File: config.mk
export PLATFORM = ihp-sg13g2
export DESIGN_NAME = opr_result_reader_flat
export DESIGN_NICKNAME = d
export VERILOG_FILES = /design/src/rtl/opr_result_reader_if.sv /design/src/rtl/opr_result_reader.sv /design/src/flat_wrapper.sv
export SDC_FILE = /design/constraint.sdc
export NUM_CORES = 1
export LEC_CHECK = 0
export ABC_CLOCK_PERIOD_IN_PS = 4300
export BUFFER_PORTS_ARGS = -buffer_cell sg13g2_buf_2
export CAP_MARGIN = 20
export CORE_ASPECT_RATIO = 0.6
export CORE_MARGIN = 22
export CORE_UTILIZATION = 50
export CTS_BUF_LIST = sg13g2_buf_2
export CTS_CLUSTER_DIAMETER = 50
export DETAILED_ROUTE_END_ITERATION = 6
export PLACE_DENSITY = 0.85
export SLEW_MARGIN = 20
export SYNTH_ARGS = -nofsm -noshare
export SYNTH_HDL_FRONTEND = slang
export SYNTH_SLANG_ARGS = --single-unit
File: constraint.sdc
create_clock -name CLK -period 4.3 [get_ports CLK]
set_input_delay 0.645 -clock CLK [delete_from_list [all_inputs] [get_ports CLK]]
set_output_delay 0.645 -clock CLK [all_outputs]
set_load 0.1 [all_outputs]
File: src/rtl/opr_result_reader_if.sv
// Handshake and buffer-port bundle between the result reader, the retire stage,
// and the operator result buffer.
interface opr_result_reader_if #(
    parameter int ADDRS_WIDTH = 4
);
    logic                   wren;
    logic [ADDRS_WIDTH-1:0] wraddrs;
    logic                   req_valid;
    logic [ADDRS_WIDTH-1:0] req_addrs;
    logic                   req_ready;
    logic                   rdenA;
    logic [ADDRS_WIDTH-1:0] rdaddrsA;
    logic [67:0]            rddataA;
    logic                   res_valid;
    logic                   res_ready;
    logic [63:0]            res_data;
    logic                   res_n;
    logic                   res_z;
    logic                   res_C;
    logic                   res_V;
    logic [ADDRS_WIDTH-1:0] res_addrs;
    logic                   res_err;

    modport slave (
        input  wren, wraddrs, req_valid, req_addrs, rddataA, res_ready,
        output req_ready, rdenA, rdaddrsA, res_valid, res_data,
               res_n, res_z, res_C, res_V, res_addrs, res_err
    );

    modport master (
        output wren, wraddrs, req_valid, req_addrs, rddataA, res_ready,
        input  req_ready, rdenA, rdaddrsA, res_valid, res_data,
               res_n, res_z, res_C, res_V, res_addrs, res_err
    );
endinterface

File: src/rtl/opr_result_reader.sv
// Reads thread-indexed operator results once their slot has been written,
// unpacks {C,V,n,z,result} and returns them on a valid/ready handshake.
module opr_result_reader #(
    parameter int ADDRS_WIDTH = 4,
    parameter int TIMEOUT     = 255,
    parameter bit CONSUME     = 1'b1
) (
    input logic CLK,
    input logic RESET,
    opr_result_reader_if.slave bus
);
    localparam int         SLOTS       = 1 << ADDRS_WIDTH;
    localparam logic [7:0] TIMEOUT_CNT = 8'(TIMEOUT);
    localparam bit         TIMEOUT_EN  = (TIMEOUT != 0);

    typedef enum logic [1:0] {S_IDLE, S_WAIT, S_CAPT, S_OUT} state_t;

    state_t                 state;
    state_t                 stateNext;
    logic [SLOTS-1:0]       validBits;
    logic [SLOTS-1:0]       validNext;
    logic [ADDRS_WIDTH-1:0] slotQ;
    logic [7:0]             waitCnt;
    logic [7:0]             waitCntInc;
    logic                   slotValid;
    logic                   acceptReq;
    logic                   issueRead;
    logic                   timeoutHit;
    logic                   retire;

    logic                   resValid;
    logic                   resErr;
    logic                   resC;
    logic                   resV;
    logic                   resN;
    logic                   resZ;
    logic [63:0]            resData;
    logic [ADDRS_WIDTH-1:0] resAddrs;

    assign slotValid  = validBits[slotQ];
    assign waitCntInc = (waitCnt == 8'hFF) ? waitCnt : waitCnt + 8'd1;

    always_comb begin
        stateNext  = state;
        acceptReq  = 1'b0;
        issueRead  = 1'b0;
        timeoutHit = 1'b0;
        retire     = 1'b0;
        case (state)
            S_IDLE: begin
                if (bus.req_valid) begin
                    acceptReq = 1'b1;
                    stateNext = S_WAIT;
                end
            end
            S_WAIT: begin
                // Only a registered valid bit may launch the read, so a write
                // landing this cycle is picked up on the next one.
                if (slotValid) begin
                    issueRead = 1'b1;
                    stateNext = S_CAPT;
                end else if (TIMEOUT_EN && (waitCntInc == TIMEOUT_CNT)) begin
                    timeoutHit = 1'b1;
                    stateNext  = S_OUT;
                end
            end
            S_CAPT: stateNext = S_OUT;
            S_OUT: begin
                if (bus.res_ready) begin
                    retire    = 1'b1;
                    stateNext = S_IDLE;
                end
            end
            default: stateNext = S_IDLE;
        endcase
    end

    // Clear-on-read first, then the snooped write, so a same-edge rewrite survives.
    always_comb begin
        validNext = validBits;
        if (CONSUME && issueRead) validNext[slotQ] = 1'b0;
        if (bus.wren) validNext[bus.wraddrs] = 1'b1;
    end

    always_ff @(posedge CLK) begin
        if (RESET) begin
            state     <= S_IDLE;
            validBits <= '0;
            slotQ     <= '0;
            waitCnt   <= 8'd0;
        end else begin
            state     <= stateNext;
            validBits <= validNext;
            if (acceptReq) begin
                slotQ   <= bus.req_addrs;
                waitCnt <= 8'd0;
            end else if (state == S_WAIT && !slotValid) begin
                waitCnt <= waitCntInc;
            end
        end
    end

    always_ff @(posedge CLK) begin
        if (RESET) begin
            resValid <= 1'b0;
            resErr   <= 1'b0;
            resC     <= 1'b0;
            resV     <= 1'b0;
            resN     <= 1'b0;
            resZ     <= 1'b0;
            resData  <= 64'd0;
            resAddrs <= '0;
        end else if (timeoutHit) begin
            resValid <= 1'b1;
            resErr   <= 1'b1;
            resC     <= 1'b0;
            resV     <= 1'b0;
            resN     <= 1'b0;
            resZ     <= 1'b0;
            resData  <= 64'd0;
            resAddrs <= slotQ;
        end else if (state == S_CAPT) begin
            resValid <= 1'b1;
            resErr   <= 1'b0;
            resC     <= bus.rddataA[67];
            resV     <= bus.rddataA[66];
            resN     <= bus.rddataA[65];
            resZ     <= bus.rddataA[64];
            resData  <= bus.rddataA[63:0];
            resAddrs <= slotQ;
        end else if (retire) begin
            resValid <= 1'b0;
        end
    end

    assign bus.req_ready = (state == S_IDLE);
    assign bus.rdenA     = issueRead;
    assign bus.rdaddrsA  = issueRead ? slotQ : '0;
    assign bus.res_valid = resValid;
    assign bus.res_err   = resErr;
    assign bus.res_C     = resC;
    assign bus.res_V     = resV;
    assign bus.res_n     = resN;
    assign bus.res_z     = resZ;
    assign bus.res_data  = resData;
    assign bus.res_addrs = resAddrs;
endmodule

File: src/flat_wrapper.sv
// flat-port wrapper written by rule: the top's interface ports become plain ports
module opr_result_reader_flat 
#(
    parameter int ADDRS_WIDTH = 4,
    parameter int TIMEOUT     = 255,
    parameter bit CONSUME     = 1'b1
)
  (CLK, RESET, bus_wren, bus_wraddrs, bus_req_valid, bus_req_addrs, bus_rddataA, bus_res_ready, bus_req_ready, bus_rdenA, bus_rdaddrsA, bus_res_valid, bus_res_data, bus_res_n, bus_res_z, bus_res_C, bus_res_V, bus_res_addrs, bus_res_err);
  opr_result_reader_if #(.ADDRS_WIDTH(ADDRS_WIDTH)) bus_i ();
  input logic CLK;
  input logic RESET;
  input wire logic [$bits(bus_i.wren)-1:0] bus_wren;
  input wire logic [$bits(bus_i.wraddrs)-1:0] bus_wraddrs;
  input wire logic [$bits(bus_i.req_valid)-1:0] bus_req_valid;
  input wire logic [$bits(bus_i.req_addrs)-1:0] bus_req_addrs;
  input wire logic [$bits(bus_i.rddataA)-1:0] bus_rddataA;
  input wire logic [$bits(bus_i.res_ready)-1:0] bus_res_ready;
  output wire logic [$bits(bus_i.req_ready)-1:0] bus_req_ready;
  output wire logic [$bits(bus_i.rdenA)-1:0] bus_rdenA;
  output wire logic [$bits(bus_i.rdaddrsA)-1:0] bus_rdaddrsA;
  output wire logic [$bits(bus_i.res_valid)-1:0] bus_res_valid;
  output wire logic [$bits(bus_i.res_data)-1:0] bus_res_data;
  output wire logic [$bits(bus_i.res_n)-1:0] bus_res_n;
  output wire logic [$bits(bus_i.res_z)-1:0] bus_res_z;
  output wire logic [$bits(bus_i.res_C)-1:0] bus_res_C;
  output wire logic [$bits(bus_i.res_V)-1:0] bus_res_V;
  output wire logic [$bits(bus_i.res_addrs)-1:0] bus_res_addrs;
  output wire logic [$bits(bus_i.res_err)-1:0] bus_res_err;
  assign bus_i.wren = bus_wren;
  assign bus_i.wraddrs = bus_wraddrs;
  assign bus_i.req_valid = bus_req_valid;
  assign bus_i.req_addrs = bus_req_addrs;
  assign bus_i.rddataA = bus_rddataA;
  assign bus_i.res_ready = bus_res_ready;
  assign bus_req_ready = bus_i.req_ready;
  assign bus_rdenA = bus_i.rdenA;
  assign bus_rdaddrsA = bus_i.rdaddrsA;
  assign bus_res_valid = bus_i.res_valid;
  assign bus_res_data = bus_i.res_data;
  assign bus_res_n = bus_i.res_n;
  assign bus_res_z = bus_i.res_z;
  assign bus_res_C = bus_i.res_C;
  assign bus_res_V = bus_i.res_V;
  assign bus_res_addrs = bus_i.res_addrs;
  assign bus_res_err = bus_i.res_err;
  opr_result_reader #(.ADDRS_WIDTH(ADDRS_WIDTH), .TIMEOUT(TIMEOUT), .CONSUME(CONSUME)) u_core (.CLK(CLK), .RESET(RESET), .bus(bus_i));
endmodule
# Yosys cells after proc, flatten, opt, wreduce, memory -nomap -nowiden
# Cells that the tools add are included.
[classes]
add_sub_neg = 1
n_lt_le_gt_ge = 4
n_eq_ne = 8
mux = 31
bitwise_logic = 3
n_reduce_logical = 10
[ops]
columns = ["cell", "count"]
rows = [
  ["16-bit two-way mux", 2],
  ["1-bit two-way mux", 17],
  ["16-bit AND", 1],
  ["8-bit equality test, second input constant", 2],
  ["16-bit inverter", 1],
  ["16-bit bitwise OR", 1],
  ["4-bit two-way mux", 3],
  ["4-bit by 5-bit less-than comparator with 1-bit output, second input constant", 2],
  ["8-bit by 1-bit adder with 8-bit output, second input constant", 1],
  ["1-bit demux with 4-bit select", 2],
  ["4-bit by 1-bit greater-or-equal comparator with 1-bit output, second input constant", 2],
  ["2-bit two-way mux", 4],
  ["8-bit two-way mux", 1],
  ["2-bit case mux with 4 select lines", 1],
  ["1-bit binary-select mux with 4-bit select", 1],
  ["2-bit equality test, second input constant", 2],
  ["2-bit != test, second input constant", 2],
  ["2-bit OR reduction", 2],
  ["1-bit logical AND", 3],
  ["3-bit by 1-bit != test with 1-bit output, second input constant", 1],
  ["3-bit AND reduction", 1],
  ["3-bit nonzero test", 1],
  ["2-bit by 1-bit equality test with 1-bit output, second input constant", 1],
  ["2-bit zero test", 1],
  ["other kinds (2)", 2],
]
[word_totals]
register_bits = 104
out_inout_bits = 80
word_cells = 69

# Longest topological paths before layout
# Gate-level depths: netlist of run 1.
[depth]
depth_word = 9
depth_mapped = 10
ltp_nobuf = 5

# Worst setup path after synthesis of run 1
# Ideal clock, no wire load.
[synth_path]
path_type = "flip-flop to output port"
start = "register u_core.slotQ[1]"
end = "output port bus_rdaddrsA[0]"
arrival_time_ns = 1.662
required_ns = 3.655
setup_slack_ns = 1.993
stages_incl_launch_ff = 8
n_path_buf = 3
path_cell_list = "dfrbpq_1 buf_16 mux4_1 mux4_1 buf_4 and2_1 buf_1 and2_1"
[synth_via]
elab_chain_cells = 5
[synth_lines]
columns = ["item", "line", "rtl"]
rows = [
  ["start: declaration", "opr_result_reader.sv:22", "logic [ADDRS_WIDTH-1:0] slotQ;"],
  ["start signal: assignment", "opr_result_reader.sv:95", "slotQ <= bus.req_addrs;"],
  ["1-bit binary-select mux with 4-bit select", "opr_result_reader.sv:40", "assign slotValid = validBits[slotQ];"],
  ["1-bit two-way mux (implied by the code)", "opr_result_reader.sv:40", ""],
  ["1-bit two-way mux", "opr_result_reader.sv:59", "if (slotValid) begin"],
  ["1-bit two-way mux", "opr_result_reader.sv:49", "case (state)"],
  ["named net bus_rdenA", "flat_wrapper.sv:19", "output wire logic [$bits(bus_i.rdenA)-1:0] bus_rdenA;"],
  ["4-bit two-way mux", "opr_result_reader.sv:138", "assign bus.rdaddrsA = issueRead ? slotQ : '0;"],
  ["end: declaration", "flat_wrapper.sv:20", "output wire logic [$bits(bus_i.rdaddrsA)-1:0] bus_rdaddrsA;"],
]
# The timed path passes the listed nets, and every way through them passes these cells. The select of a mux whose other input is x is not followed.

# Worst setup path after layout of run 1
[layout_path]
start = "register u_core.slotQ[1]"
end = "output port bus_rdaddrsA[2]"
[layout_via]
elab_chain_cells = 5
[layout_lines]
columns = ["item", "line"]
rows = [
  ["1-bit binary-select mux with 4-bit select", "opr_result_reader.sv:40"],
  ["1-bit two-way mux (implied by the code)", "opr_result_reader.sv:40"],
  ["1-bit two-way mux", "opr_result_reader.sv:59"],
  ["1-bit two-way mux", "opr_result_reader.sv:49"],
  ["4-bit two-way mux", "opr_result_reader.sv:138"],
]
# No other way between the ends. The select of a mux whose other input is x is not followed.

==> run metrics, run 1 <==
final core occ=a little over three fifths; Min Hold Slack=approximately 320 ps; Hold-fix buffers, CTS=0; CP Capture Type=output pin; H-Tree Depth=4; CTS clock-pin slew for the worst setup and hold paths=roughly 80 ps; worst hold stages=2; post-synth top area cell=dfrbpq_1; critical path class=reg -> out; Post-CTS Resized=0; Worst Hold End=u_core.bus.res_data[41]; DR vias/cell=roughly 5.3; slew margin rel.=86.7%; Core Rows=27; synthesized area per cell=17.7 µm²; PwrDens=roughly 150 nW/µm²; Seq/Total Area, Yosys=roughly 56%; Yosys top cell area share=between 50% and 60%; via count=between 4000 and 5000; Root Buffer=buf_2; nets=between 800 and 900; most common cell in the netlist=dfrbpq_1; Final Routed Wirelength=between 15 and 20 mm; global-route wire length before repair=between 30 and 40 mm; reg-to-reg critical path startpoint=u_core.slotQ[1]; Vert. Die Dim=148 µm; final setup fails=0; Initial DRC Count=roughly 220; share of cells above drive strength 1=between 20% and 30%; largest net degree at the start of global routing=17; ANT nets after route=0; R2R depth=10; max-slew violation count=0; critical path arrival=about 1700 ps; area grow syn2layout=23.4%; ANT cells=0; Tapcells=0; fmax=roughly 430 MHz; Clock Skew=about 13 ps; Skew-Pair Late Insertion Delay=340 ps; Hold Violations, Final=0; TNS Setup=0 ps; TritonCTS Buffers=17; mean routed wirelength per cell=24.4 µm; HP Class=reg -> reg; GPL Wtd Cong=between 0.6 and 0.7; post-layout minimum cycle time=2310 ps; R2R Setup Slk=roughly 2300 ps; status=complete, but fails checks; Seq cells post-synth=104; Worst-Margin Slew=roughly 330 ps; RSZ-0062 raised after global routing=false; CP Max Fanout=8; total track usage=8.19%; Core Box Area=between 15000 and 20000 µm²; CTS sink count=about 100; vias in the first global route=between 4000 and 5000; synthesized instance count=a little over 500; port buffer count=160; DP HPWL=16.4 mm; Lkg Pwr=464 nW; max_cap viols=0; Die Wd=218 µm; r2r endpoint=u_core.bus.res_data[3]; Pre-antenna DRT Iters=4; yosys synthesis warning count=1; GRT Residual Overflow=0; DRC=0; synthesized area=approximately 9100 µm²; failing checks=fanout limit; Starting Density=between 50% and 60%; Clock Path Buffers=2; largest cells by area after synthesis=dfrbpq_1 56%, a21oi_1 8.1%, and2_1 7.6%; TritonCTS clock tree=built; setup bufs post-CTS=0; num ports=approximately 160; max-fanout violation count=1; WP data required=3650 ps; CP Launch Type=flip-flop; Fill cells=900; count of cell types in the netlist=27; predominant post-synthesis flop cell=dfrbpq_1; initial antenna violation count=0; period utilization=between 50 and 60%; area of the die=32400 µm²; top cells by instance count after synthesis=104 x dfrbpq_1, 81 x a21oi_1, 76 x and2_1, 76 x nor2_1, 33 x o21ai_1; maximum vdd drop=~1400 µV; HP Start=u_core.bus.res_data[41]
## logic make-up (layout without fill, tap and decap cells)
logic type	count (synthesis)	count (layout)	synth area share [%]
AND/OR/NAND/NOR	237	237	22.6
AO/OA/AOI/OAI	115	115	11.5
flip-flops	104	104	56.0
buffers and inverters	45	230	6.45
multiplexers	11	11	3.29
other	1	104	0.0798
## flip-flops by register name, summed over array words and instances (netlist names)
register,count
u_core.bus.res_C,1
u_core.bus.res_data,64
u_core.bus.res_valid,1
u_core.bus.res_z,1
u_core.validBits,16
u_core.bus.res_err,1
u_core.state,2
u_core.slotQ,4
u_core.bus.res_n,1
u_core.bus.res_addrs,4
u_core.waitCnt,8
u_core.bus.res_V,1
## cell type report
type,instances,area [µm²],area share [%]
Clock buffer,17,154,1.37
Clock inverter,8,43.5,0.388
Inverter,4,21.8,0.194
Multi-Input combinational cell,363,3400,30.3
Sequential cell,104,5090,45.4
Tie cell,104,755,6.73
Timing Repair Buffer,201,1750,15.6
## critical path: stages (launching register included)
cell      delay, ps
dfrbpq_1        300
buf_1           210
mux4_1          160
mux4_1          200
and2_1          140
and2_1          100
buf_2           210
## worst max path at each step
stage                     depth (start not counted)            start  slack, ps                     end
after detailed placement                         10  u_core.slotQ[1]       2320  u_core.bus.res_data[3]
after CTS                                         6  u_core.slotQ[1]       1980         bus_rdaddrsA[1]
after global routing                              6  u_core.slotQ[1]       1850         bus_rdaddrsA[0]
final                                             6  u_core.slotQ[1]       1990         bus_rdaddrsA[2]
after floorplan                                   7  u_core.slotQ[1]       1990         bus_rdaddrsA[0]
after global placement                           10  u_core.slotQ[1]       2440  u_core.bus.res_data[5]
## metal layers
metal / wire length [µm] / vias up / GRT usage, % / share of wire, %
Metal2: 10300 / 1908 / 19.6 / 53
Metal1: - / 2252 / - / -
Metal4: 241 / 2 / 0 / 1.2
Metal3: 8980 / 45 / 13.8 / 46
Metal5: 3 / - / 0 / 0.015
## through the flow
stage | cells | setup slack (ps) | cell area, µm² | total power, mW
2_1_floorplan | 616 | 1990 | 9840 | 1.42
3_3_place_gp | 776 | 2440 | 11000 | 1.44
3_5_place_dp | 776 | 2320 | 11000 | 1.45
4_1_cts | 801 | 1980 | 11200 | 1.70
5_1_grt | 801 | 1850 | 11200 | 1.75
6_report | 801 | 1990 | 11200 | 1.70
## cells in the final DEF, fill, tap and decap left out
| master | Yosys | routed |
|---|---|---|
| buf_2 | 5 | 177 |
| dfrbpq_1 | 104 | 104 |
| tiehi | 1 | 104 |
| a21oi_1 | 81 | 81 |
| and2_1 | 76 | 76 |
| nor2_1 | 76 | 76 |
| buf_1 | 25 | 41 |
| o21ai_1 | 33 | 33 |
| nor2b_1 | 24 | 24 |
| nand2_1 | 13 | 13 |
| inv_1 | 4 | 12 |
| nand2b_1 | 11 | 11 |
| nand3_1 | 10 | 10 |
| mux2_1 | 6 | 6 |
| nor3_1 | 6 | 6 |
| mux4_1 | 5 | 5 |
| nand4_1 | 5 | 5 |
| and3_1 | 3 | 3 |
| or2_1 | 3 | 3 |
| nor3_2 | 3 | 3 |
| nand3b_1 | 3 | 3 |
| and4_1 | 2 | 2 |
| nor4_1 | 2 | 2 |
| a221oi_1 | 1 | 1 |
## power breakdown
part | internal (mW) | switching (mW) | total, mW
Combinational | 0.0413 | 0.0659 | 0.107
Sequential | 1.31 | 0.00683 | 1.31
Clock | 0.0830 | 0.191 | 0.274
Note: power is estimated with default switching activity, not from simulation.
==> run 2: changes to the inputs <==
--- a/config.mk
+++ b/config.mk
@@ -5,16 +5,17 @@
 export SDC_FILE = /design/constraint.sdc
 export NUM_CORES = 1
 export LEC_CHECK = 0
-export ABC_CLOCK_PERIOD_IN_PS = 4300
+export ABC_AREA = 1
+export ABC_CLOCK_PERIOD_IN_PS = 2100
 export BUFFER_PORTS_ARGS = -buffer_cell sg13g2_buf_2
 export CAP_MARGIN = 20
 export CORE_ASPECT_RATIO = 0.6
 export CORE_MARGIN = 22
-export CORE_UTILIZATION = 50
+export CORE_UTILIZATION = 49
 export CTS_BUF_LIST = sg13g2_buf_2
 export CTS_CLUSTER_DIAMETER = 50
 export DETAILED_ROUTE_END_ITERATION = 6
-export PLACE_DENSITY = 0.85
+export PLACE_DENSITY = 0.87
 export SLEW_MARGIN = 20
 export SYNTH_ARGS = -nofsm -noshare
 export SYNTH_HDL_FRONTEND = slang
==> constraint.sdc (replaced) <==
create_clock -name CLK -period 2.1 [get_ports CLK]
set_input_delay 0.315 -clock CLK [delete_from_list [all_inputs] [get_ports CLK]]
set_output_delay 0.315 -clock CLK [all_outputs]
set_load 0.1 [all_outputs]
==> run 2 against run 1 <==
The run still ends with fanout limit unresolved. Total power increased by 150%. Synthesized cell count increased by 13%. Critical path depth increased by 5. Critical path type unchanged. First-iteration DRC count increased by 33%. Worst hold slack got worse by 170 ps. Die area increased by 3.3%. Final cell count increased by 10%. Sequential power increased by 120%. Sequential share of layout area decreased by 1.6 points. Worst setup slack got worse by 1800 ps. Area after synthesis increased by 2.4%. Core utilization decreased by 1.4 points.
==> run metrics, run 2 <==
mean routed wirelength per cell=22.6 µm; largest net degree at the start of global routing=17; Crit-path slowest cell=dfrbpq_2; via count=between 4000 and 5000; Tapcells=0; Hold-fix buffers, CTS=0; routed length on Metal2=approximately 10 mm; Starting Density=between 40% and 50%; cells along the critical path=buf_2, nor2_2, nand2_1, nand2_1, nor2_1, nor2b_1, nor2_1, nand2_1, nand2_2, inv_1, buf_2; Worst-Margin Slew=between 200 and 300 ps; DRC=0; worst path buffer plus inverter count=3; CP Max Fanout=8; Seq cells post-synth=104; yosys synthesis warning count=1; WP data required=approximately 1800 ps; Hold Violations, Final=0; Metal4 wire len=324 µm; total track usage=7.97%; HP Class=in -> reg; post-layout minimum cycle time=around 1900 ps; max FFs per register=between 60 and 70; max_cap viols=0; final setup fails=0; share of cells above drive strength 1=24.2%; vias in the first global route=about 4700; status=complete, but fails checks; PwrDens=360 nW/µm²; ANT nets after route=0; DR vias/cell=about 5.2; CP Capture Type=output pin; DP HPWL=about 17 mm; Core Rows=28; max-fanout violation count=1; critical path class=reg -> out; RSZ-0062 raised after global routing=false; failing checks=fanout limit; count of cell types in the netlist=24; synthesized area per cell=around 16 µm²; critical path arrival=between 1500 and 2000 ps; Initial DRC Count=288; slew margin rel.=roughly nine tenths; Clock Skew=14.8 ps; CP Launch Type=flip-flop; commonest non-fill, non-tap cell in the layout=buf_2; largest cells by area after synthesis=dfrbpq_1 55%, a21oi_1 9.8%, nor2b_1 7.7%; synthesized area=9310 µm²; routed wl Metal3=9.30 mm; cell family contributing the most delay on the critical path=simple AND/OR/NAND/NOR gates; Inst Count DP=approximately 860; Die Wd=222 µm; Slowest Stage Delay on Critical Path=230 ps; CTS sink count=around 100; nets=approximately 960; Vert. Die Dim=about 150 µm; period utilization=~89%; Seq/Total Area, Yosys=roughly 55%; Final Routed Wirelength=20.0 mm; GRT Residual Overflow=0; H-Tree Depth=4; predominant post-synthesis flop cell=dfrbpq_1; top cells by instance count after synthesis=104 x dfrbpq_1, 101 x a21oi_1, 79 x nor2b_1; TNS Setup=0 ps; Core Box Area=between 15000 and 20000 µm²; Skew-Pair Late Insertion Delay=around 350 ps; CTS clock-pin slew for the worst setup and hold paths=90 ps; Pre-antenna DRT Iters=4; most common cell in the netlist=dfrbpq_1; Root Buffer=buf_2; Yosys top cell area share=a little over half; port buffer count=160; area of the die=between 30000 and 40000 µm²; num ports=approximately 160; TritonCTS Buffers=17; Clock Path Buffers=2; global-route wire length before repair=30.0 mm; fin cells=884; commonest non-fill, non-tap cells in the layout=175 x buf_2, 104 x tiehi, 102 x dfrbpq_1; GPL Wtd Cong=about 0.58; maximum vdd drop=2490 µV; TritonCTS clock tree=built; fmax=533 MHz; max-slew violation count=0; ANT cells=0; Critical Path Most Common Cell=nand2_1; Fill cells=~1000; synthesized instance count=between 500 and 600; post-synth top area cell=dfrbpq_1; Lkg Pwr=between 400 and 500 nW; initial antenna violation count=0; area grow syn2layout=25.1%
-- run 2: changes by cell type after synthesis, moves of 4 or more --
cell      before  now
o21ai_1       33   28
nor2_1        76   72
a21oi_1       81  101
nand3_1       10   19
mux4_1         5    0
inv_1          4   27
mux2_1         6    0
buf_1         25   19
and2_1        76    1
nor2b_1       24   79
nand2_1       13   70
nor2_2         0   24
nand2b_1      11    1
-- run 2: what timing repair did --
| item | CTS | global route |
|---|---|---|
| setup buffers | 0 | 4 |
| gates resized for setup | 1 | 10 |
| cloned | 0 | 0 |
| endpoints found under the setup margin | 1 | 26 |
-- run 2: routing by layer --
metal,track usage [%],share of wire [%]
Metal4,0,1.6
Metal2,19.1,52
Metal5,0,0
Metal3,13.4,47
-- run 2: worst register-to-register path, stage by stage (launching register included) --
cell,delay (ps)
dfrbpq_1,260
nand3_1,170
nor2_2,120
nand3_1,240
o21ai_1,90
nor2b_2,150
nand2_2,130
nand2_2,100
buf_1,180
buf_1,200
nor2_2,60
-- run 2: worst paths after layout --
path / slack (ps) / end / cells past startpoint / from
worst min-delay path: 150 / u_core.validBits[9] / 2 / RESET
worst min register to register: 310 / u_core.waitCnt[5] / 2 / u_core.waitCnt[5]
worst max register to register: 290 / u_core.bus.res_data[6] / 10 / u_core.waitCnt[0]
worst max-delay path: 230 / bus_rdenA / 11 / u_core.slotQ[0]
-- run 2: cell families (layout without fill, tap and decap cells) --
| kind of cell | count (synthesis) | after routing | synth area share [%] |
|---|---|---|---|
| and+or+nand+nor | 282 | 282 | 25.5 |
| AOI/OAI and AO/OA | 129 | 129 | 12.6 |
| DFF | 104 | 104 | 54.7 |
| buffers and inverters | 63 | 264 | 6.96 |
| other | 1 | 104 | 0.0780 |
| xor gates and xnor gates | 1 | 1 | 0.156 |
-- run 2: per-stage QoR --
| step | instance area, µm² | hold WS (ps) | worst slack, ps | utilization, % | power [mW] |
|---|---|---|---|---|---|
| after floorplan | 10100 | 266 | 303 | - | 3.49 |
| after global placement | 11400 | 281 | 360 | 60.4 | 3.66 |
| after detailed placement | 11400 | 281 | 255 | 60.4 | 3.67 |
| after CTS | 11600 | 120 | 1.50 | 61.5 | 4.20 |
| after global routing | 11600 | 90.1 | 41.5 | 61.9 | 4.33 |
| final | 11600 | 147 | 225 | 61.9 | 4.19 |
-- run 2: area by class of cell --
cell class / instances / area (µm²) / area share (%)
clock inverters: 8 / 43.5 / 0.374
inverters: 29 / 161 / 1.39
tie cells: 104 / 755 / 6.48
flip-flops and latches: 104 / 5100 / 43.8
multi-input cells: 412 / 3560 / 30.6
clock buffers: 17 / 154 / 1.33
repair buffers: 210 / 1870 / 16.0
-- run 2: power by group --
group	switching, mW	internal (mW)
clock	0.394	0.170
combinational	0.566	0.214
sequential	0.0477	2.80
==> run 3: changes to the inputs <==
--- a/config.mk
+++ b/config.mk
@@ -15,7 +15,7 @@
 export CTS_BUF_LIST = sg13g2_buf_2
 export CTS_CLUSTER_DIAMETER = 50
 export DETAILED_ROUTE_END_ITERATION = 6
-export PLACE_DENSITY = 0.87
+export PLACE_DENSITY_LB_ADDON = 0.3
 export SLEW_MARGIN = 20
 export SYNTH_ARGS = -nofsm -noshare
 export SYNTH_HDL_FRONTEND = slang
==> run 3 against run 2 <==
The flow still finishes with violations (fanout limit). Clock skew increased by 8.3 ps. Worst hold slack improved by 8.3 ps. Register-to-register slack got worse by 60 ps. Core utilization increased by 0.34 points. Critical endpoint is now bus_rdaddrsA[1]. Largest cell class unchanged. Highest routed layer is now Metal5.
==> run metrics, run 3 (synthesis results as in run 2) <==
status=complete, but fails checks; failing checks=fanout limit; Worst-Margin Slew=362 ps; TritonCTS Buffers=17; critical path arrival=1630 ps; R2R Setup Slk=roughly 230 ps; dpl ws=approximately 290 ps; max-slew violation count=0; CP Max Fanout=8; Inst Count DP=~860; Clock Skew=about 23 ps; commonest non-fill, non-tap cells in the layout=180 x buf_2, 104 x tiehi, 102 x dfrbpq_1; CTS clock-pin slew for the worst setup and hold paths=about 100 ps; global-route wire length before repair=31.5 mm; ANT nets after route=0; PwrDens=about 360 nW/µm²; period utilization=92.6%; H-Tree Depth=4; Worst Hold End=u_core.validBits[3]; Psw=roughly 1.0 mW; DRC=0; total track usage=8.39%; TNS Setup=0 ps; cells along the critical path=buf_2, nor2_2, nand2_1, nand2_1, nor2_1, nor2_1, nor2_1, nand2_1, nand2_2, nor2_1, buf_8; R2R depth=11; WP data required=approximately 1800 ps; critical path class=reg -> out; port buffer count=160; Fill cells=about 1000; worst hold stages=2; most crowded layer after global routing=Metal2; worst path buffer plus inverter count=2; share of cells above drive strength 1=roughly a quarter; mean routed wirelength per cell=24.0 µm; commonest non-fill, non-tap cell in the layout=buf_2; CTS sink count=approximately 100; Metal2 Track Usage GR=a little under a fifth; DR vias/cell=just over 5; Initial DRC Count=250; post-route cell area=~12000 µm²; ANT cells=0; Crit-path slowest cell=dfrbpq_2; cell family contributing the most delay on the critical path=simple AND/OR/NAND/NOR gates; vias in the first global route=approximately 4800; max FFs per register=64; fmax=514 MHz; GRT Residual Overflow=0; Die Wd=around 220 µm; Core Rows=28; sequential power share=between 60% and 70%; max-fanout violation count=1; final core occ=between 60% and 70%; CP Capture Type=output pin; GPL Wtd Cong=slightly below 0.6; DP HPWL=17.8 mm; r2r endpoint=u_core.bus.res_data[29]; Metal4 Track Usage GR=0%; via count=4570; Lkg Pwr=roughly 500 nW; nets=roughly 960; Sw Share=between 20% and 30%; maximum vdd drop=between 2000 and 3000 µV; HP Start=RESET; Slowest Stage Delay on Critical Path=230 ps; DP Area=between 10000 and 15000 µm²; Pre-antenna DRT Iters=5; Clock Path Buffers=2; Skew-Pair Late Insertion Delay=roughly 350 ps; Vert. Die Dim=roughly 150 µm; TritonCTS clock tree=built; Root Buffer=buf_2; fin cells=about 900; area of the die=33500 µm²; Power Total=~4.2 mW; Starting Density=between 40% and 50%; largest net degree at the start of global routing=17; initial antenna violation count=0; GRT Metal3 Usage=between 15 and 20%; slew margin rel.=a little under nine tenths; post-layout minimum cycle time=roughly 2000 ps; CP Launch Type=flip-flop; max_cap viols=0; Hold-fix buffers, CTS=0; Tapcells=0; Hold Violations, Final=0; Final Routed Wirelength=between 20 and 25 mm; Critical Path Most Common Cell=nor2_1; num ports=around 160; final setup fails=0; HP Class=in -> reg; clock share of power=about 14%; Min Hold Slack=~160 ps; area grow syn2layout=25.8%; Core Box Area=18800 µm²; P_int=3.18 mW; combinational group share of total power=18.9%; Final WS setup=156 ps; reg-to-reg critical path startpoint=u_core.waitCnt[0]
-- run 3: cell types whose count changed in the layout (fill, tap and decap cells not counted), sizes merged --
cell / before / now
buf: 227 / 229
-- run 3: what timing repair did --
action / CTS / global route
endpoints found under the setup margin: 5 / 5
pin swaps: 0 / 2
resized for setup: 5 / 14
endpoints found under the hold margin: 0 / 0
gates cloned: 0 / 0
setup buffers: 0 / 6
-- run 3: layer usage --
metal	routed length, µm	vias up	part of all wire, %
Metal1	-	2450	-
Metal5	13	-	0.061
Metal4	364	2	1.7
Metal2	10500	2038	49
Metal3	10500	80	49
-- run 3: how the worst max path moves through the flow --
stage	start	endpoint	slack (ps)	depth (start not counted)
CTS	u_core.slotQ[0]	bus_rdaddrsA[0]	50	12
global route	u_core.slotQ[0]	bus_rdaddrsA[1]	-30	12
floorplan	u_core.slotQ[1]	bus_rdaddrsA[0]	300	12
finish	u_core.slotQ[1]	bus_rdaddrsA[1]	160	11
detailed placement	u_core.waitCnt[0]	u_core.bus.res_data[27]	290	11
global placement	u_core.slotQ[1]	bus_rdaddrsA[2]	400	12
-- run 3: final cells by class --
type / count / area, µm² / area share [%]
tie cells: 104 / 755 / 6.45
inverters: 29 / 163 / 1.40
multi-input cells: 412 / 3570 / 30.5
clock buffers: 17 / 154 / 1.32
repair buffers: 212 / 1910 / 16.4
clock inverters: 8 / 43.5 / 0.372
flip-flops and latches: 104 / 5100 / 43.6
-- run 3: worst reg2reg max path, stage delays in order (launching register included) --
cell,delay (ps)
dfrbpq_1,260
nand3_1,220
nor2_2,150
nand3_1,280
o21ai_1,100
nor2b_2,150
nand2_2,70
nand2_2,90
buf_2,130
buf_1,90
buf_1,160
nor2_1,70
-- run 3: power groups by stage --
stage / logic [mW] / registers (mW) / clock network [mW]
floorplan: 0.322 / 3.17 / 0
global placement: 0.769 / 2.90 / 0
detailed placement: 0.781 / 2.91 / 0
CTS: 0.784 / 2.84 / 0.597
global route: 0.849 / 2.84 / 0.656
finish: 0.796 / 2.84 / 0.576
